==> src/rtl/udp_tx_framer_if.sv <==
// Payload-buffer and MAC-side stream signals of the UDP TX framer.
//
// Handshakes:
//  - Payload side: pl_valid high means a complete payload sits in a show-ahead
//    buffer; pl_data always shows the current word and pl_rd=1 in a cycle
//    consumes it at that clock edge. pl_done pulses once per payload, whether
//    it was sent or rejected.
//  - Stream side: en_udp requests the channel; tx_rdy (only non-zero while
//    granted) is sampled during the request. Once started, tx_wren stays high
//    from sop to eop with no gaps; there is no back-pressure mid-frame.
interface udp_tx_framer_if;
    logic        pl_valid;
    logic [15:0] pl_len;
    logic [31:0] pl_data;
    logic        pl_rd;
    logic        pl_done;
    logic        en_udp;
    logic        tx_rdy;
    logic        tx_wren;
    logic        tx_sop;
    logic        tx_eop;
    logic [1:0]  tx_mod;
    logic [31:0] tx_data;

    // Framer side.
    modport master (
        input  pl_valid, pl_len, pl_data, tx_rdy,
        output pl_rd, pl_done, en_udp, tx_wren, tx_sop, tx_eop, tx_mod, tx_data
    );

    // Payload buffer / arbiter side.
    modport slave (
        output pl_valid, pl_len, pl_data, tx_rdy,
        input  pl_rd, pl_done, en_udp, tx_wren, tx_sop, tx_eop, tx_mod, tx_data
    );
endinterface

==> src/rtl/udp_tx_framer.sv <==
// udp_tx_framer: wraps one payload from a show-ahead buffer in an
// Ethernet/IPv4/UDP frame and streams it as 32-bit sop/eop/mod/wren words
// (leading 2-byte pad, stripped by the MAC in shift16 mode).
// Optional build macro: UDP_IPID_INC_EN -- when defined the IPv4 ID counts
// transmitted frames; otherwise the ID is constant zero.
module udp_tx_framer #(
    parameter logic [47:0] SRC_MAC  = 48'h0200_0000_0001,
    parameter logic [47:0] DST_MAC  = 48'hFFFF_FFFF_FFFF,
    parameter logic [31:0] SRC_IP   = 32'hC0A8_0001,
    parameter logic [31:0] DST_IP   = 32'hC0A8_0002,
    parameter logic [15:0] SRC_PORT = 16'd5000,
    parameter logic [15:0] DST_PORT = 16'd5001,
    parameter int          MAX_LEN  = 1472,
    parameter int          GAP      = 4
) (
    input  logic             clk,
    input  logic             rst,
    udp_tx_framer_if.master  bus,
    output logic [2:0]       dbg_state_o
);

    typedef enum logic [2:0] {
        S_IDLE  = 3'd0,
        S_CHECK = 3'd1,
        S_REQ   = 3'd2,
        S_HDR   = 3'd3,
        S_PAY   = 3'd4,
        S_GAPW  = 3'd5
    } state_t;

    localparam logic [15:0] MAX_LEN_W = 16'(MAX_LEN);
    localparam logic [7:0]  GAP_LAST  = 8'(GAP - 1);

    state_t      state_q;
    logic [15:0] len_q;
    logic [15:0] csum_q;
    logic [15:0] words_left_q;
    logic [3:0]  hdr_idx_q;
    logic [7:0]  gap_cnt_q;

    logic        pl_rd_q;
    logic        pl_done_q;
    logic        en_udp_q;
    logic        tx_wren_q;
    logic        tx_sop_q;
    logic        tx_eop_q;
    logic [1:0]  tx_mod_q;
    logic [31:0] tx_data_q;

    logic [15:0] ip_id;
`ifdef UDP_IPID_INC_EN
    logic [15:0] ip_id_q;
    assign ip_id = ip_id_q;
`else
    assign ip_id = 16'h0000;
`endif

    logic [15:0] tot_len;
    logic [15:0] udp_len;
    logic        len_bad;
    logic [15:0] pay_words;
    logic [19:0] csum_acc;
    logic [16:0] csum_f1;
    logic [15:0] csum_calc;
    logic [31:0] hdr_word;
    logic [31:0] last_mask;
    logic [1:0]  last_mod;

    assign tot_len   = len_q + 16'd28;
    assign udp_len   = len_q + 16'd8;
    assign len_bad   = (len_q == 16'd0) || (len_q > MAX_LEN_W);
    assign pay_words = 16'((17'(len_q) + 17'd3) >> 2);
    assign last_mod  = 2'd0 - len_q[1:0];

    // IPv4 header checksum: ones-complement sum of the ten header halfwords
    // (checksum field taken as zero), folded twice, then inverted.
    always_comb begin
        csum_acc = 20'h04500 + 20'(tot_len) + 20'(ip_id) + 20'h04000 + 20'h04011
                 + 20'(SRC_IP[31:16]) + 20'(SRC_IP[15:0])
                 + 20'(DST_IP[31:16]) + 20'(DST_IP[15:0]);
        csum_f1   = 17'(csum_acc[15:0]) + 17'(csum_acc[19:16]);
        csum_calc = ~(csum_f1[15:0] + 16'(csum_f1[16]));
    end

    // Header word selected by the running header index (W0..W10).
    always_comb begin
        hdr_word = 32'h0;
        case (hdr_idx_q)
            4'd0:    hdr_word = {16'h0000, DST_MAC[47:32]};
            4'd1:    hdr_word = DST_MAC[31:0];
            4'd2:    hdr_word = SRC_MAC[47:16];
            4'd3:    hdr_word = {SRC_MAC[15:0], 16'h0800};
            4'd4:    hdr_word = {16'h4500, tot_len};
            4'd5:    hdr_word = {ip_id, 16'h4000};
            4'd6:    hdr_word = {8'd64, 8'd17, csum_q};
            4'd7:    hdr_word = SRC_IP;
            4'd8:    hdr_word = DST_IP;
            4'd9:    hdr_word = {SRC_PORT, DST_PORT};
            4'd10:   hdr_word = {udp_len, 16'h0000};
            default: hdr_word = 32'h0;
        endcase
    end

    // Bytes of the final payload word that carry data; the rest are zeroed.
    always_comb begin
        last_mask = 32'hFFFF_FFFF;
        case (len_q[1:0])
            2'd1:    last_mask = 32'hFF00_0000;
            2'd2:    last_mask = 32'hFFFF_0000;
            2'd3:    last_mask = 32'hFFFF_FF00;
            default: last_mask = 32'hFFFF_FFFF;
        endcase
    end

    // Frame sequencer; every port output is a register set one cycle after
    // the state decision.
    always_ff @(posedge clk or posedge rst) begin
        if (rst) begin
            state_q      <= S_IDLE;
            len_q        <= 16'h0;
            csum_q       <= 16'h0;
            words_left_q <= 16'h0;
            hdr_idx_q    <= 4'h0;
            gap_cnt_q    <= 8'h0;
            pl_rd_q      <= 1'b0;
            pl_done_q    <= 1'b0;
            en_udp_q     <= 1'b0;
            tx_wren_q    <= 1'b0;
            tx_sop_q     <= 1'b0;
            tx_eop_q     <= 1'b0;
            tx_mod_q     <= 2'd0;
            tx_data_q    <= 32'h0;
`ifdef UDP_IPID_INC_EN
            ip_id_q      <= 16'h0;
`endif
        end else begin
            pl_done_q <= 1'b0;
            tx_sop_q  <= 1'b0;
            tx_eop_q  <= 1'b0;
            tx_mod_q  <= 2'd0;
            case (state_q)
                S_IDLE: begin
                    pl_rd_q   <= 1'b0;
                    en_udp_q  <= 1'b0;
                    tx_wren_q <= 1'b0;
                    tx_data_q <= 32'h0;
                    if (bus.pl_valid) begin
                        len_q   <= bus.pl_len;
                        state_q <= S_CHECK;
                    end
                end
                S_CHECK: begin
                    if (len_bad) begin
                        pl_done_q <= 1'b1;
                        gap_cnt_q <= 8'h0;
                        state_q   <= S_GAPW;
                    end else begin
                        csum_q       <= csum_calc;
                        words_left_q <= pay_words;
                        hdr_idx_q    <= 4'd0;
                        en_udp_q     <= 1'b1;
                        state_q      <= S_REQ;
                    end
                end
                S_REQ: begin
                    if (bus.tx_rdy) begin
                        en_udp_q  <= 1'b0;
                        tx_wren_q <= 1'b1;
                        tx_sop_q  <= 1'b1;
                        tx_data_q <= hdr_word;
                        hdr_idx_q <= hdr_idx_q + 4'd1;
                        state_q   <= S_HDR;
                    end
                end
                S_HDR: begin
                    tx_wren_q <= 1'b1;
                    tx_data_q <= hdr_word;
                    hdr_idx_q <= hdr_idx_q + 4'd1;
                    if (hdr_idx_q == 4'd10) begin
                        // Raise pl_rd now so it is high during each PAY cycle.
                        pl_rd_q <= 1'b1;
                        state_q <= S_PAY;
                    end
                end
                S_PAY: begin
                    tx_wren_q    <= 1'b1;
                    words_left_q <= words_left_q - 16'd1;
                    if (words_left_q == 16'd1) begin
                        tx_data_q <= bus.pl_data & last_mask;
                        tx_eop_q  <= 1'b1;
                        tx_mod_q  <= last_mod;
                        pl_rd_q   <= 1'b0;
                        pl_done_q <= 1'b1;
                        gap_cnt_q <= 8'h0;
                        state_q   <= S_GAPW;
`ifdef UDP_IPID_INC_EN
                        ip_id_q   <= ip_id_q + 16'd1;
`endif
                    end else begin
                        tx_data_q <= bus.pl_data;
                    end
                end
                S_GAPW: begin
                    pl_rd_q   <= 1'b0;
                    en_udp_q  <= 1'b0;
                    tx_wren_q <= 1'b0;
                    tx_data_q <= 32'h0;
                    if (gap_cnt_q == GAP_LAST) begin
                        state_q <= S_IDLE;
                    end else begin
                        gap_cnt_q <= gap_cnt_q + 8'd1;
                    end
                end
                default: state_q <= S_IDLE;
            endcase
        end
    end

    assign bus.pl_rd   = pl_rd_q;
    assign bus.pl_done = pl_done_q;
    assign bus.en_udp  = en_udp_q;
    assign bus.tx_wren = tx_wren_q;
    assign bus.tx_sop  = tx_sop_q;
    assign bus.tx_eop  = tx_eop_q;
    assign bus.tx_mod  = tx_mod_q;
    assign bus.tx_data = tx_data_q;
    assign dbg_state_o = state_q;

endmodule

==> src/flat_wrapper.sv <==
// flat-port wrapper written by rule: the top's interface ports become plain ports
module udp_tx_framer_flat 
#(
    parameter logic [47:0] SRC_MAC  = 48'h0200_0000_0001,
    parameter logic [47:0] DST_MAC  = 48'hFFFF_FFFF_FFFF,
    parameter logic [31:0] SRC_IP   = 32'hC0A8_0001,
    parameter logic [31:0] DST_IP   = 32'hC0A8_0002,
    parameter logic [15:0] SRC_PORT = 16'd5000,
    parameter logic [15:0] DST_PORT = 16'd5001,
    parameter int          MAX_LEN  = 1472,
    parameter int          GAP      = 4
)
  (clk, rst, dbg_state_o, bus_pl_valid, bus_pl_len, bus_pl_data, bus_tx_rdy, bus_pl_rd, bus_pl_done, bus_en_udp, bus_tx_wren, bus_tx_sop, bus_tx_eop, bus_tx_mod, bus_tx_data);
  udp_tx_framer_if bus_i ();
  input  logic clk;
  input  logic rst;
  output logic [2:0] dbg_state_o;
  input wire logic [$bits(bus_i.pl_valid)-1:0] bus_pl_valid;
  input wire logic [$bits(bus_i.pl_len)-1:0] bus_pl_len;
  input wire logic [$bits(bus_i.pl_data)-1:0] bus_pl_data;
  input wire logic [$bits(bus_i.tx_rdy)-1:0] bus_tx_rdy;
  output wire logic [$bits(bus_i.pl_rd)-1:0] bus_pl_rd;
  output wire logic [$bits(bus_i.pl_done)-1:0] bus_pl_done;
  output wire logic [$bits(bus_i.en_udp)-1:0] bus_en_udp;
  output wire logic [$bits(bus_i.tx_wren)-1:0] bus_tx_wren;
  output wire logic [$bits(bus_i.tx_sop)-1:0] bus_tx_sop;
  output wire logic [$bits(bus_i.tx_eop)-1:0] bus_tx_eop;
  output wire logic [$bits(bus_i.tx_mod)-1:0] bus_tx_mod;
  output wire logic [$bits(bus_i.tx_data)-1:0] bus_tx_data;
  assign bus_i.pl_valid = bus_pl_valid;
  assign bus_i.pl_len = bus_pl_len;
  assign bus_i.pl_data = bus_pl_data;
  assign bus_i.tx_rdy = bus_tx_rdy;
  assign bus_pl_rd = bus_i.pl_rd;
  assign bus_pl_done = bus_i.pl_done;
  assign bus_en_udp = bus_i.en_udp;
  assign bus_tx_wren = bus_i.tx_wren;
  assign bus_tx_sop = bus_i.tx_sop;
  assign bus_tx_eop = bus_i.tx_eop;
  assign bus_tx_mod = bus_i.tx_mod;
  assign bus_tx_data = bus_i.tx_data;
  udp_tx_framer #(.SRC_MAC(SRC_MAC), .DST_MAC(DST_MAC), .SRC_IP(SRC_IP), .DST_IP(DST_IP), .SRC_PORT(SRC_PORT), .DST_PORT(DST_PORT), .MAX_LEN(MAX_LEN), .GAP(GAP)) u_core (.clk(clk), .rst(rst), .bus(bus_i), .dbg_state_o(dbg_state_o));
endmodule
==> config.mk <==
export PLATFORM = asap7
export DESIGN_NAME = udp_tx_framer_flat
export DESIGN_NICKNAME = d
export VERILOG_FILES = /design/src/rtl/udp_tx_framer_if.sv /design/src/rtl/udp_tx_framer.sv /design/src/flat_wrapper.sv
export SDC_FILE = /design/constraint.sdc
export NUM_CORES = 1
export LEC_CHECK = 0
export CORE_MARGIN = 2
export CORE_UTILIZATION = 28
export CORNER = BC
export CTS_CLUSTER_DIAMETER = 50
export DETAILED_ROUTE_END_ITERATION = 7
export DONT_BUFFER_PORTS = 1
export GPL_TIMING_DRIVEN = 0
export SLEW_MARGIN = 20
export SYNTH_ARGS = -nofsm -noshare
export SYNTH_HDL_FRONTEND = slang
export SYNTH_SLANG_ARGS = --single-unit
==> constraint.sdc <==
# times in ps, capacitances in fF
create_clock -name clk -period 380 [get_ports clk]
set_input_delay 38 -clock clk [delete_from_list [all_inputs] [get_ports clk]]
set_output_delay 38 -clock clk [all_outputs]
set_load 0.5 [all_outputs]
* Word-level counts from Yosys, hierarchy flattened
Index checks and enable logic that the tools add are counted.
** Operators by class
- Add/sub/neg operators :: 16
- Multiply operators :: 0
- Div/mod/pow operators :: 0
- Magnitude comparators :: 1
- Equal/unequal tests :: 28
- Shifts and indexed selects :: 0
- Multiplexer cells :: 37
- Bitwise gates (word level) :: 3
- Reductions and logical operators :: 23
** Operator list (count)
- case mux 32 bit (11 select lines) :: 1
- case mux 32 bit (4 select lines) :: 1
- case mux 24 bit (3 select lines) :: 1
- two-way mux 32 bit :: 2
- adder 20 x 15 -> 20 bit (second input constant) :: 2
- adder 20 x 16 -> 20 bit (second input constant) :: 2
- AND 32 bit :: 1
- case mux 16 bit (2 select lines) :: 1
- two-way mux 8 bit :: 3
- case mux 8 bit (3 select lines) :: 1
- adder 20 x 1 -> 20 bit (second input constant) :: 1
- adder 20 x 2 -> 20 bit (second input constant) :: 1
- two-way mux 3 bit :: 6
- case mux 3 bit (6 select lines) :: 1
- adder 15 x 16 -> 17 bit (first input constant) :: 1
- adder 16 x 2 -> 17 bit (second input constant) :: 1
- adder 16 x 4 -> 17 bit :: 1
- adder 16 x 1 -> 16 bit :: 1
- adder 16 x 4 -> 16 bit (second input constant) :: 1
- adder 16 x 5 -> 16 bit (second input constant) :: 1
- equality test 16 x 1 -> 1 bit (second input constant) :: 1
- equality test 4 x 3 -> 1 bit (second input constant) :: 4
- > comparator 16 x 11 -> 1 bit (second input constant) :: 1
- zero test 16 bit :: 1
- other kinds (35) :: 71
** Storage, ports and cells
- Register bits after elaboration :: 103
- Bits in latches :: 0
- Memory bits (writable) :: 0
- ROM bits :: 0
- Input bits :: 52
- Logic and storage cells :: 122
- Memories :: 0

* Longest topological paths before layout
Gate-level depths: netlist of the first run.
- Word-level depth :: 11
- Gate-level depth with buffers :: 14

* Worst setup path before layout of the first run
Ideal clock, no wire load.
- Path kind :: register -> register
- Start :: register u_core.len_q[4]
- End :: register u_core.csum_q[11]
- Library setup time :: 14.8 ps
- Arrival time :: 346.4 ps
- Data required time :: 365.2 ps
- Setup slack :: 18.8 ps
- Stages on the path, launching flop included :: 15
- Path buffers :: 2
- Clock period less this slack :: 361.2 ps
- Cells stage by stage :: DFFASRHQNx1 -> BUFx3 -> AO31x2 -> BUFx2 -> OR3x1 -> XOR2x2 -> OA211x2 -> AND4x1 -> NAND2x1 -> FAx1 -> AOI21x1 -> NOR3x1 -> AND5x1 -> XNOR2x2 -> AO21x1
** On the way
- Cells in the longest elaborated chain, start to end :: 11
- Elaborated cells between the ends (all ways) :: 16
- Those cells by class :: 10 x add/sub; 1 x order compare; 2 x bitwise; 3 x reduce/logical
** RTL lines
- start, declared :: RTL line udp_tx_framer.sv:35 : logic [15:0] len_q;
- start signal, assigned :: RTL line udp_tx_framer.sv:148 : len_q <= bus.pl_len;
- adder 16 x 5 -> 16 bit :: RTL line udp_tx_framer.sv:69 : assign tot_len = len_q + 16'd28;
- adder 15 x 16 -> 17 bit :: RTL line udp_tx_framer.sv:78 : csum_acc = 20'h04500 + 20'(tot_len) + 20'(ip_id) + 20'h04000 + 20'h04011
- adder 20 x 15 -> 20 bit (2 in a row) :: RTL line udp_tx_framer.sv:78
- adder 20 x 16 -> 20 bit :: RTL line udp_tx_framer.sv:79 : + 20'(SRC_IP[31:16]) + 20'(SRC_IP[15:0])
- adder 20 x 1 -> 20 bit :: RTL line udp_tx_framer.sv:79
- adder 20 x 16 -> 20 bit :: RTL line udp_tx_framer.sv:80 : + 20'(DST_IP[31:16]) + 20'(DST_IP[15:0]);
- adder 20 x 2 -> 20 bit :: RTL line udp_tx_framer.sv:80
- adder 16 x 4 -> 17 bit :: RTL line udp_tx_framer.sv:81 : csum_f1 = 17'(csum_acc[15:0]) + 17'(csum_acc[19:16]);
- adder 16 x 1 -> 16 bit :: RTL line udp_tx_framer.sv:82 : csum_calc = ~(csum_f1[15:0] + 16'(csum_f1[16]));
- NOT 16 bit :: RTL line udp_tx_framer.sv:82
- end signal, assigned :: RTL line udp_tx_framer.sv:158 : csum_q <= csum_calc;
- end, declared :: RTL line udp_tx_framer.sv:36 : logic [15:0] csum_q;
Several ways; a longest one is shown, not always the timed one.
A chain may end at the register's enable or synchronous reset.

* Worst setup path in the final report of the first run
- Start :: register u_core.len_q[10]
- End :: register u_core.csum_q[11]
Same word-level chain as after synthesis.

==> results of run 1 <==
-- critical path: stages, from the launching register on --
cell                     delay (ps)
DFFASRHQNx1_ASAP7_75t_R          46
BUFx3_ASAP7_75t_R                24
OR5x1_ASAP7_75t_R                43
OR3x1_ASAP7_75t_R                29
XOR2x2_ASAP7_75t_R               28
OA211x2_ASAP7_75t_R              20
AND4x1_ASAP7_75t_R               24
NAND2x1_ASAP7_75t_R              10
FAx1_ASAP7_75t_R                 23
AOI21x1_ASAP7_75t_R              22
NOR3x1_ASAP7_75t_R               18
AND5x1_ASAP7_75t_R               32
XNOR2x2_ASAP7_75t_R              22
AO21x1_ASAP7_75t_R               13
-- timing repair --
| action | 4_1_cts | 5_1_grt |
|---|---|---|
| endpoints found under the hold margin | 67 | 1 |
| setup endpoints to repair | 3 | 3 |
| pin swaps | 2 | 3 |
| hold buffers | 69 | 1 |
| gates resized for setup | 3 | 1 |
| setup buffers | 4 | 3 |
-- routing by layer --
metal  part of all wire  GRT usage  vias to the layer above
M5                0.024     0.0137                        0
M3                 0.47      0.117                      440
M4                 0.11     0.0244                       54
M6                    0          0                        0
M1                    -          -                     2836
M2                 0.39      0.143                     4338
M7                    0          0                        -
-- state kept, by name, summed over array words and instances, names as in the netlist, 2 cells and up --
name and cells:
u_core.bus.tx_data 32, u_core.csum_q 16, u_core.len_q 16, u_core.words_left_q 16, u_core.gap_cnt_q 8, u_core.hdr_idx_q 4
u_core.dbg_state_o 3, u_core.bus.tx_mod 2
-- power by group through the flow --
stage	clock network (mW)	registers (mW)	logic, mW
2_1_floorplan	0	0.665	1.27
6_report	0.246	0.658	1.52
4_1_cts	0.249	0.660	1.51
3_3_place_gp	0	0.676	1.42
3_5_place_dp	0	0.674	1.43
5_1_grt	0.261	0.668	1.58
-- metrics by stage --
stage | TNS (ps) | hold WS, ps | power [mW] | util | worst slack, ps
after floorplan | 0 | 36.0 | 1.94 | - | 18.8
after global placement | -5.59 | 37.4 | 2.10 | 0.309 | -5.59
after detailed placement | -7.65 | 34.7 | 2.11 | 0.311 | -7.29
after CTS | 0 | 0.690 | 2.42 | 0.332 | 0.440
after global routing | 0 | 1.26 | 2.51 | 0.333 | 1.03
final | 0 | 4.18 | 2.42 | 0.333 | 9.66
-- worst min path at each step --
stage,to,slack [ps]
global placement,u_core.csum_q[13]$_DFFE_PP0P_,37
global route,u_core.bus.tx_sop$_DFF_PP0_,1
CTS,u_core.bus.tx_data[17]$_DFFE_PP0P_,0.7
floorplan,u_core.csum_q[12]$_DFFE_PP0P_,36
finish,u_core.bus.tx_sop$_DFF_PP0_,4
detailed placement,u_core.bus.tx_wren$_DFFE_PP0P_,35
-- cell families after synthesis --
logic type | after synthesis | share of synthesized area
fa+ha+maj | 1 | 0.00205
flops | 103 | 0.392
buf+inv | 142 | 0.0827
compound gates | 245 | 0.283
other cells | 1 | 0.000439
simple gates | 196 | 0.184
xor+xnor | 35 | 0.0563
-- area by class of cell --
class                      instances  area, sq um
buffer                            57         4.56
clock buffer                      10         1.15
clock inverter                     6        0.816
fill                            1696          234
inverter                          85         3.78
multi-input combinational        477         52.3
sequential                       103         39.0
tap                              138         4.02
tie                              103         4.51
timing repair buffer              79         6.36
-- cells in the mapped netlist (12+ instances only) --
cell type	count	area (sq um)
AND2x2_ASAP7_75t_R	28	2.45
AND3x1_ASAP7_75t_R	23	2.01
AND4x1_ASAP7_75t_R	17	1.74
AO21x1_ASAP7_75t_R	49	4.29
AO221x1_ASAP7_75t_R	46	6.71
AOI21x1_ASAP7_75t_R	17	1.98
BUFx2_ASAP7_75t_R	42	3.06
BUFx3_ASAP7_75t_R	12	1.05
DFFASRHQNx1_ASAP7_75t_R	103	39.0
INVx1_ASAP7_75t_R	83	3.63
NAND2x1_ASAP7_75t_R	46	4.02
NOR2x1_ASAP7_75t_R	15	1.31
OA21x2_ASAP7_75t_R	68	6.94
OAI21x1_ASAP7_75t_R	30	3.50
OR2x2_ASAP7_75t_R	16	1.40
OR3x1_ASAP7_75t_R	26	2.27
XNOR2x2_ASAP7_75t_R	19	3.05
XOR2x2_ASAP7_75t_R	16	2.57
-- layout by cell type (no fill, tap or decap), types with 2 or more instances in the layout --
cell / instances
BUFx2_ASAP7_75t_R: 109
DFFASRHQNx1_ASAP7_75t_R: 103
TIEHIx1_ASAP7_75t_R: 103
INVx1_ASAP7_75t_R: 82
OA21x2_ASAP7_75t_R: 68
AO21x1_ASAP7_75t_R: 49
NAND2x1_ASAP7_75t_R: 46
AO221x1_ASAP7_75t_R: 46
OAI21x1_ASAP7_75t_R: 30
AND2x2_ASAP7_75t_R: 28
OR3x1_ASAP7_75t_R: 26
AND3x1_ASAP7_75t_R: 23
BUFx3_ASAP7_75t_R: 21
XNOR2x2_ASAP7_75t_R: 19
AOI21x1_ASAP7_75t_R: 17
AND4x1_ASAP7_75t_R: 17
XOR2x2_ASAP7_75t_R: 16
OR2x2_ASAP7_75t_R: 16
NOR2x1_ASAP7_75t_R: 15
AO32x1_ASAP7_75t_R: 11
BUFx4_ASAP7_75t_R: 9
OR4x1_ASAP7_75t_R: 6
AND5x1_ASAP7_75t_R: 6
AO22x1_ASAP7_75t_R: 5
OA211x2_ASAP7_75t_R: 5
NOR3x1_ASAP7_75t_R: 4
AOI22x1_ASAP7_75t_R: 4
BUFx4f_ASAP7_75t_R: 3
OR5x1_ASAP7_75t_R: 3
INVx5_ASAP7_75t_R: 3
INVx2_ASAP7_75t_R: 2
OR5x2_ASAP7_75t_R: 2
OAI22x1_ASAP7_75t_R: 2
OR3x4_ASAP7_75t_R: 2
AO33x2_ASAP7_75t_R: 2
INVx3_ASAP7_75t_R: 2
BUFx16f_ASAP7_75t_R: 2
==> impl_summary.log, run 1 <==
INFO  metric tightest_slew = 82.3 ps
INFO  metric seq_area_frac_synth = 0.392
INFO  metric vias_per_cell = 7.25
INFO  metric timing.fmax = 2700 MHz
INFO  metric clock_pin_transition_on_the_worst_setup_and_hold_timing_paths = 23 ps
INFO  metric finalInstanceArea = 117 sq um
INFO  metric core = 350 sq um
INFO  metric die-area = 523 sq um
INFO  metric syn_to_final_growth = 17.0%
INFO  metric ff2ff_setup_slack = 10 ps
INFO  metric ratio_of_cells_with_drive_above_1_in_the_final_layout = 0.347
INFO  metric design.final.nets = 968
INFO  metric power_density = 20800 nW/um^2
INFO  metric clock_tree.buffer_depth = 2
INFO  metric grt_start_max_net_pins = 48
INFO  metric finalClockSkew = 4.58 ps
INFO  metric m2_length = 1060 microns
INFO  metric cp.arrival = 410 ps
INFO  metric final_min_period_over_clock_period = 0.975
INFO  metric final_setup_violation_count = 0
INFO  metric min_from = bus_tx_rdy
INFO  metric wire_length_of_the_first_global_routing_pass = 4010 microns
INFO  metric timing.final.max_slew_violations = 0
INFO  metric post_dp_area = 109 sq um
INFO  metric die_width = 22.9 microns
INFO  metric number_of_synthesized_register_bits = 103
INFO  metric timing.hold.worst.class = primary input to flop
INFO  metric detail_route.wirelength = 2720 microns
INFO  metric yosysUniqueCellTypes = 43
INFO  metric track_usage = 0.0611
INFO  metric cts_max_level = 3
INFO  metric final_period_minus_worst_setup_slack = 370 ps
INFO  metric worstSkewPairLatency = 53 ps
INFO  metric relative_contribution_of_the_clock_network_to_total_power = 0.102
INFO  metric vdd_ir_drop_max = 0.00503 V
INFO  metric drt_drc_violations_left = 0
INFO  metric first_pass_iters = 4
INFO  metric ant_nets = 0
INFO  metric synth-async-reset-ratio = 1.00
INFO  metric cp.required = 420 ps
INFO  metric fin_cells = 1058
INFO  metric element_type_at_the_critical_path_end = flop
INFO  metric drv.max_cap_violation_count = 0
INFO  metric grt_setup_unrepaired = no
INFO  metric ioPinCount = 95
INFO  metric run_status = finished clean
INFO  metric reg2reg_from = u_core.len_q[10]$_DFFE_PP0P_
INFO  metric placed_wire_length_estimate = 2060 microns
INFO  metric rr_worst_depth = 13
INFO  metric root_buffer = BUFx4_ASAP7_75t_R
INFO  metric p_int = 1.43 mW
INFO  metric route.vias.total = 7668
INFO  metric hold-path-cell-count = 3
INFO  metric num_antenna_cells = 0
INFO  metric crit_path_start_kind = flop
INFO  metric cts_inserted_buffers = 9
INFO  metric r2r_endpoint = u_core.csum_q[11]$_DFFE_PP0P_
INFO  metric ys.warnings.count = 1
INFO  metric synthCells = 723
INFO  metric first_iter_violations = 268
INFO  metric tritoncts = built
INFO  metric slew_headroom = 0.743
INFO  metric die_height = 22.9 microns
INFO  metric dr_wl_m4 = 309 microns
INFO  metric critPathMaxFanout = 10
INFO  metric std_cell_rows = 69
INFO  metric synth.cell_area = 99.7 sq um
INFO  metric combPwrFrac = 0.626
INFO  metric tritoncts_num_sinks = 103
INFO  metric dp_cells = 965
INFO  metric initial_core_util = 0.285
INFO  metric grt_pass1_vias = 6775
INFO  metric finalWeightedCongestion = 0.555
INFO  metric synth_area_per_cell = 0.138 sq um
INFO  metric switchingPower = 0.993 mW
INFO  metric report.final.hold_viol_count = 0
INFO  metric port_buffers = 0
INFO  metric cp-endpoint = u_core.csum_q[11]$_DFFE_PP0P_
INFO  metric critical_path_class = flop to flop
INFO  metric detailroute.wirelength.m3 = 1280 microns
INFO  metric crit_path_start = u_core.len_q[10]$_DFFE_PP0P_
INFO  metric drt-wirelength-per-cell = 2.57 microns
INFO  metric yosys_most_used_dff = DFFASRHQNx1_ASAP7_75t_R
INFO  metric pwr-share-seq = 0.272
INFO  metric overflow = 0
INFO  metric power.leakage = 60.0 nW
INFO  metric power_switching_share = 0.410
Note: power is estimated with default switching activity, not from simulation.
==> run 2, diff against run 1 <==
ABC_AREA = 1   (was default)
CORE_UTILIZATION = 56   (was 28)
PLACE_DENSITY = 0.74   (was default)
==> run 2 against run 1 <==
- the flow now finishes with violations (setup timing)
- clock skew is 0.13 ps higher
- fmax down 5.9%
- sequential share of layout area is 2.1 points lower
- global-route usage grew 3.3 points
- register-to-register slack worse by 23 ps
- critical path depth increased by 7
- design area is 6.8% higher
- worst setup slack worse by 23 ps
- flip-flop and latch count stayed put
- die area is 40% lower
- largest cell class unchanged
==> impl_summary.log, run 2 <==
INFO  metric power_switching_share = 0.452
INFO  metric cp.arrival = 433 ps
INFO  metric leading_cell_type_in_the_layout_fill_and_taps_excluded = INVx1_ASAP7_75t_R
INFO  metric grt_start_max_net_pins = 38
INFO  metric post_dp_area = 114 sq um
INFO  metric p_int = 1.65 mW
INFO  metric dr_wl_m4 = 329 microns
INFO  metric rr_worst_depth = 20
INFO  metric post-synth-top-area-cell = DFFASRHQNx1_ASAP7_75t_R
INFO  metric crit_path_start = u_core.len_q[2]$_DFFE_PP0P_
INFO  metric die-area = 314 sq um
INFO  metric num_antenna_cells = 0
INFO  metric synth-async-reset-ratio = 1.00
INFO  metric fin_ws = -13.6 ps
INFO  metric final_setup_violation_count = 5
INFO  metric route.vias.total = 8289
INFO  metric cp-endpoint = u_core.csum_q[0]$_DFFE_PP0P_
INFO  metric synth.cell_area = 106 sq um
INFO  metric wire_length_of_the_first_global_routing_pass = 3830 microns
INFO  metric core = 184 sq um
INFO  metric yosysUniqueCellTypes = 43
INFO  metric post_synth_xor_area_fraction = 0.0505
INFO  metric power_density = 24200 nW/um^2
INFO  metric timing.hold.worst.class = primary input to flop
INFO  metric ratio_of_cells_with_drive_above_1_in_the_final_layout = 0.305
INFO  metric critical_path_class = flop to flop
INFO  metric design.final.nets = 1085
INFO  metric drt-wirelength-per-cell = 2.23 microns
INFO  metric ioPinCount = 95
INFO  metric tritoncts_num_sinks = 103
INFO  metric syn_to_final_growth = 17.8%
INFO  metric commonest_non_fill_non_tap_cells_in_the_layout = 122 x INVx1_ASAP7_75t_R, 107 x AO21x1_ASAP7_75t_R, 103 x DFFASRHQNx1_ASAP7_75t_R, 103 x TIEHIx1_ASAP7_75t_R, 81 x BUFx2_ASAP7_75t_R
INFO  metric power.leakage = 66.6 nW
INFO  metric largest_register_ffs = 32
INFO  metric final_min_period_over_clock_period = 1.04
INFO  metric synthCells = 825
INFO  metric dp_slack = -55.8 ps
INFO  metric m2_length = 956 microns
INFO  metric ys.warnings.count = 1
INFO  metric ff2ff_setup_slack = -14 ps
INFO  metric finalInstanceArea = 124 sq um
INFO  metric synthMostInstantiatedCell = INVx1_ASAP7_75t_R
INFO  metric drv.max_cap_violation_count = 0
INFO  metric seq_area_frac_synth = 0.370
INFO  metric yosys_most_used_dff = DFFASRHQNx1_ASAP7_75t_R
INFO  metric element_type_at_the_critical_path_end = flop
INFO  metric timing.final.max_slew_violations = 0
INFO  metric min_from = bus_pl_data[29]
INFO  metric overflow = 0
INFO  metric detailroute.wirelength.m3 = 1180 microns
INFO  metric portion_of_synthesized_cell_area_occupied_by_the_leading_cell_type = 0.370
INFO  metric tritoncts = built
INFO  metric synth_adder_area_share = 0.00193
INFO  metric pwr-share-seq = 0.253
INFO  metric cts_inserted_buffers = 9
INFO  metric finalClockSkew = 4.71 ps
INFO  metric placed_wire_length_estimate = 2000 microns
INFO  metric failing_checks = setup timing
INFO  metric combPwrFrac = 0.663
INFO  metric cts_max_level = 3
INFO  metric cp.required = 419 ps
INFO  metric slew_headroom = 0.781
INFO  metric grt_pass1_vias = 7002
INFO  metric grt_setup_unrepaired = yes
INFO  metric relative_contribution_of_the_clock_network_to_total_power = 0.084
INFO  metric timing.fmax = 2540 MHz
INFO  metric clock_pin_transition_on_the_worst_setup_and_hold_timing_paths = 23 ps
INFO  metric first_iter_violations = 158
INFO  metric ant_nets = 0
INFO  metric ys_top_cells_by_area = DFFASRHQNx1_ASAP7_75t_R 37%, AO21x1_ASAP7_75t_R 8.9%, AND3x1_ASAP7_75t_R 5.6%
INFO  metric synth-simple-area-share = 0.233
INFO  metric run_status = finished, violations left
INFO  metric std_cell_rows = 50
INFO  metric final_period_minus_worst_setup_slack = 394 ps
INFO  metric root_buffer = BUFx4_ASAP7_75t_R
INFO  metric track_usage = 0.0940
INFO  metric combinational_family_with_the_most_area_after_synthesis = compound AO/OA/AOI/OAI gates
INFO  metric reg2reg_from = u_core.len_q[2]$_DFFE_PP0P_
INFO  metric report.power.total = 3.01 mW
INFO  metric switchingPower = 1.36 mW
INFO  metric synth-compound-area-share = 0.258
INFO  metric crit_path_start_kind = flop
INFO  metric drt_drc_violations_left = 0
INFO  metric tightest_slew = 70.0 ps
INFO  metric number_of_synthesized_register_bits = 103
INFO  metric die_height = 17.7 microns
INFO  metric clock_tree.buffer_depth = 2
INFO  metric r2r_endpoint = u_core.csum_q[0]$_DFFE_PP0P_
INFO  metric synth_area_per_cell = 0.128 sq um
INFO  metric detail_route.wirelength = 2540 microns
INFO  metric finalWeightedCongestion = 0.579
INFO  metric report.final.hold_viol_count = 0
INFO  metric first_pass_iters = 3
INFO  metric vias_per_cell = 7.29
INFO  metric vdd_ir_drop_max = 0.00595 V
INFO  metric die_width = 17.7 microns
INFO  metric critPathMaxFanout = 6
INFO  metric worstSkewPairLatency = 52 ps
INFO  metric port_buffers = 0
INFO  metric initial_core_util = 0.573
INFO  metric synth_common_cells = 127 x INVx1_ASAP7_75t_R, 108 x AO21x1_ASAP7_75t_R, 103 x DFFASRHQNx1_ASAP7_75t_R
-- run 2: cell count changes in the layout (fill, tap and decap cells not counted), moves of 18 or more --
cell	previous run	this run
NOR2x1_ASAP7_75t_R	15	54
INVx1_ASAP7_75t_R	82	122
BUFx3_ASAP7_75t_R	21	43
AND3x1_ASAP7_75t_R	23	66
AO221x1_ASAP7_75t_R	46	10
BUFx2_ASAP7_75t_R	109	81
OR3x1_ASAP7_75t_R	26	0
AO21x1_ASAP7_75t_R	49	107
OA21x2_ASAP7_75t_R	68	50
-- run 2: worst min path at each step --
stage / endpoint / depth (start not counted)
global route: u_core.bus.tx_data[29]$_DFFE_PP0P_ / 2
CTS: u_core.bus.tx_data[26]$_DFFE_PP0P_ / 2
finish: u_core.bus.tx_data[29]$_DFFE_PP0P_ / 2
floorplan: u_core.csum_q[13]$_DFFE_PP0P_ / 1
detailed placement: u_core.csum_q[13]$_DFFE_PP0P_ / 1
global placement: u_core.csum_q[13]$_DFFE_PP0P_ / 1
-- run 2: per-layer routing --
layer,global-route usage,up-vias,share of wire
M2,0.234,4546,0.38
M6,0,0,0
M3,0.179,633,0.47
M5,0.0238,0,0.028
M7,0,-,0
M4,0.0222,56,0.13
M1,-,3054,-
-- run 2: stage by stage --
| step | TNS (ps) | std cells | util | hold WS (ps) |
|---|---|---|---|---|
| 2_1_floorplan | -62.5 | 927 | - | 35.3 |
| 5_1_grt | -128 | 1137 | 0.675 | -0.213 |
| 6_report | -39.3 | 1137 | 0.675 | 1.38 |
| 4_1_cts | -66.8 | 1112 | 0.658 | 0.168 |
| 3_3_place_gp | -266 | 1027 | 0.614 | 37.5 |
| 3_5_place_dp | -272 | 1029 | 0.617 | 38.2 |
-- run 2: what timing repair did --
item / 4_1_cts / 5_1_grt
setup buffers: 25 / 19
pin swaps: 25 / 22
hold buffers: 42 / 7
endpoints found under the setup margin: 10 / 12
resized for setup: 2 / 14
endpoints found under the hold margin: 66 / 7
-- run 2: layout make-up --
class	count	area, sq um
Tie cell	103	4.51
Timing Repair Buffer	94	8.09
Clock inverter	5	0.962
Clock buffer	11	1.33
Tap cell	100	2.92
Inverter	132	5.98
Buffer	39	3.24
Fill cell	964	60.0
Sequential cell	103	39.0
Multi-Input combinational cell	550	58.4
-- run 2: kinds of logic (layout without fill, tap and decap cells) --
family	Yosys count	count (layout)
compound gates	255	255
xor+xnor	33	33
fa+ha+maj	1	1
buf+inv	171	281
flops	103	103
other cells	1	103
simple gates	261	261
-- run 2: power groups by stage --
stage,sequential (mW),combinational (mW),clock [mW]
2_1_floorplan,0.763,1.62,0
3_3_place_gp,0.779,1.80,0
3_5_place_dp,0.777,1.81,0
4_1_cts,0.757,1.91,0.251
5_1_grt,0.770,2.08,0.264
6_report,0.760,1.99,0.253
-- run 2: critical path, stage by stage, from the launching register on --
cell,delay (ps)
DFFASRHQNx1_ASAP7_75t_R,53
NAND2x2_ASAP7_75t_R,21
NOR2x2_ASAP7_75t_R,13
NOR2x2_ASAP7_75t_R,17
NAND2x2_ASAP7_75t_R,9
NAND2x2_ASAP7_75t_R,11
OAI21x1_ASAP7_75t_R,15
BUFx6f_ASAP7_75t_R,19
NAND3x2_ASAP7_75t_R,12
XNOR2x2_ASAP7_75t_R,30
INVx2_ASAP7_75t_R,10
NAND2x2_ASAP7_75t_R,8
FAx1_ASAP7_75t_R,29
AO21x2_ASAP7_75t_R,22
AND2x4_ASAP7_75t_R,15
AND3x4_ASAP7_75t_R,21
AND4x2_ASAP7_75t_R,27
NAND2x1_ASAP7_75t_R,9
NOR3x1_ASAP7_75t_R,10
OAI21x1_ASAP7_75t_R,12
NAND2x2_ASAP7_75t_R,9
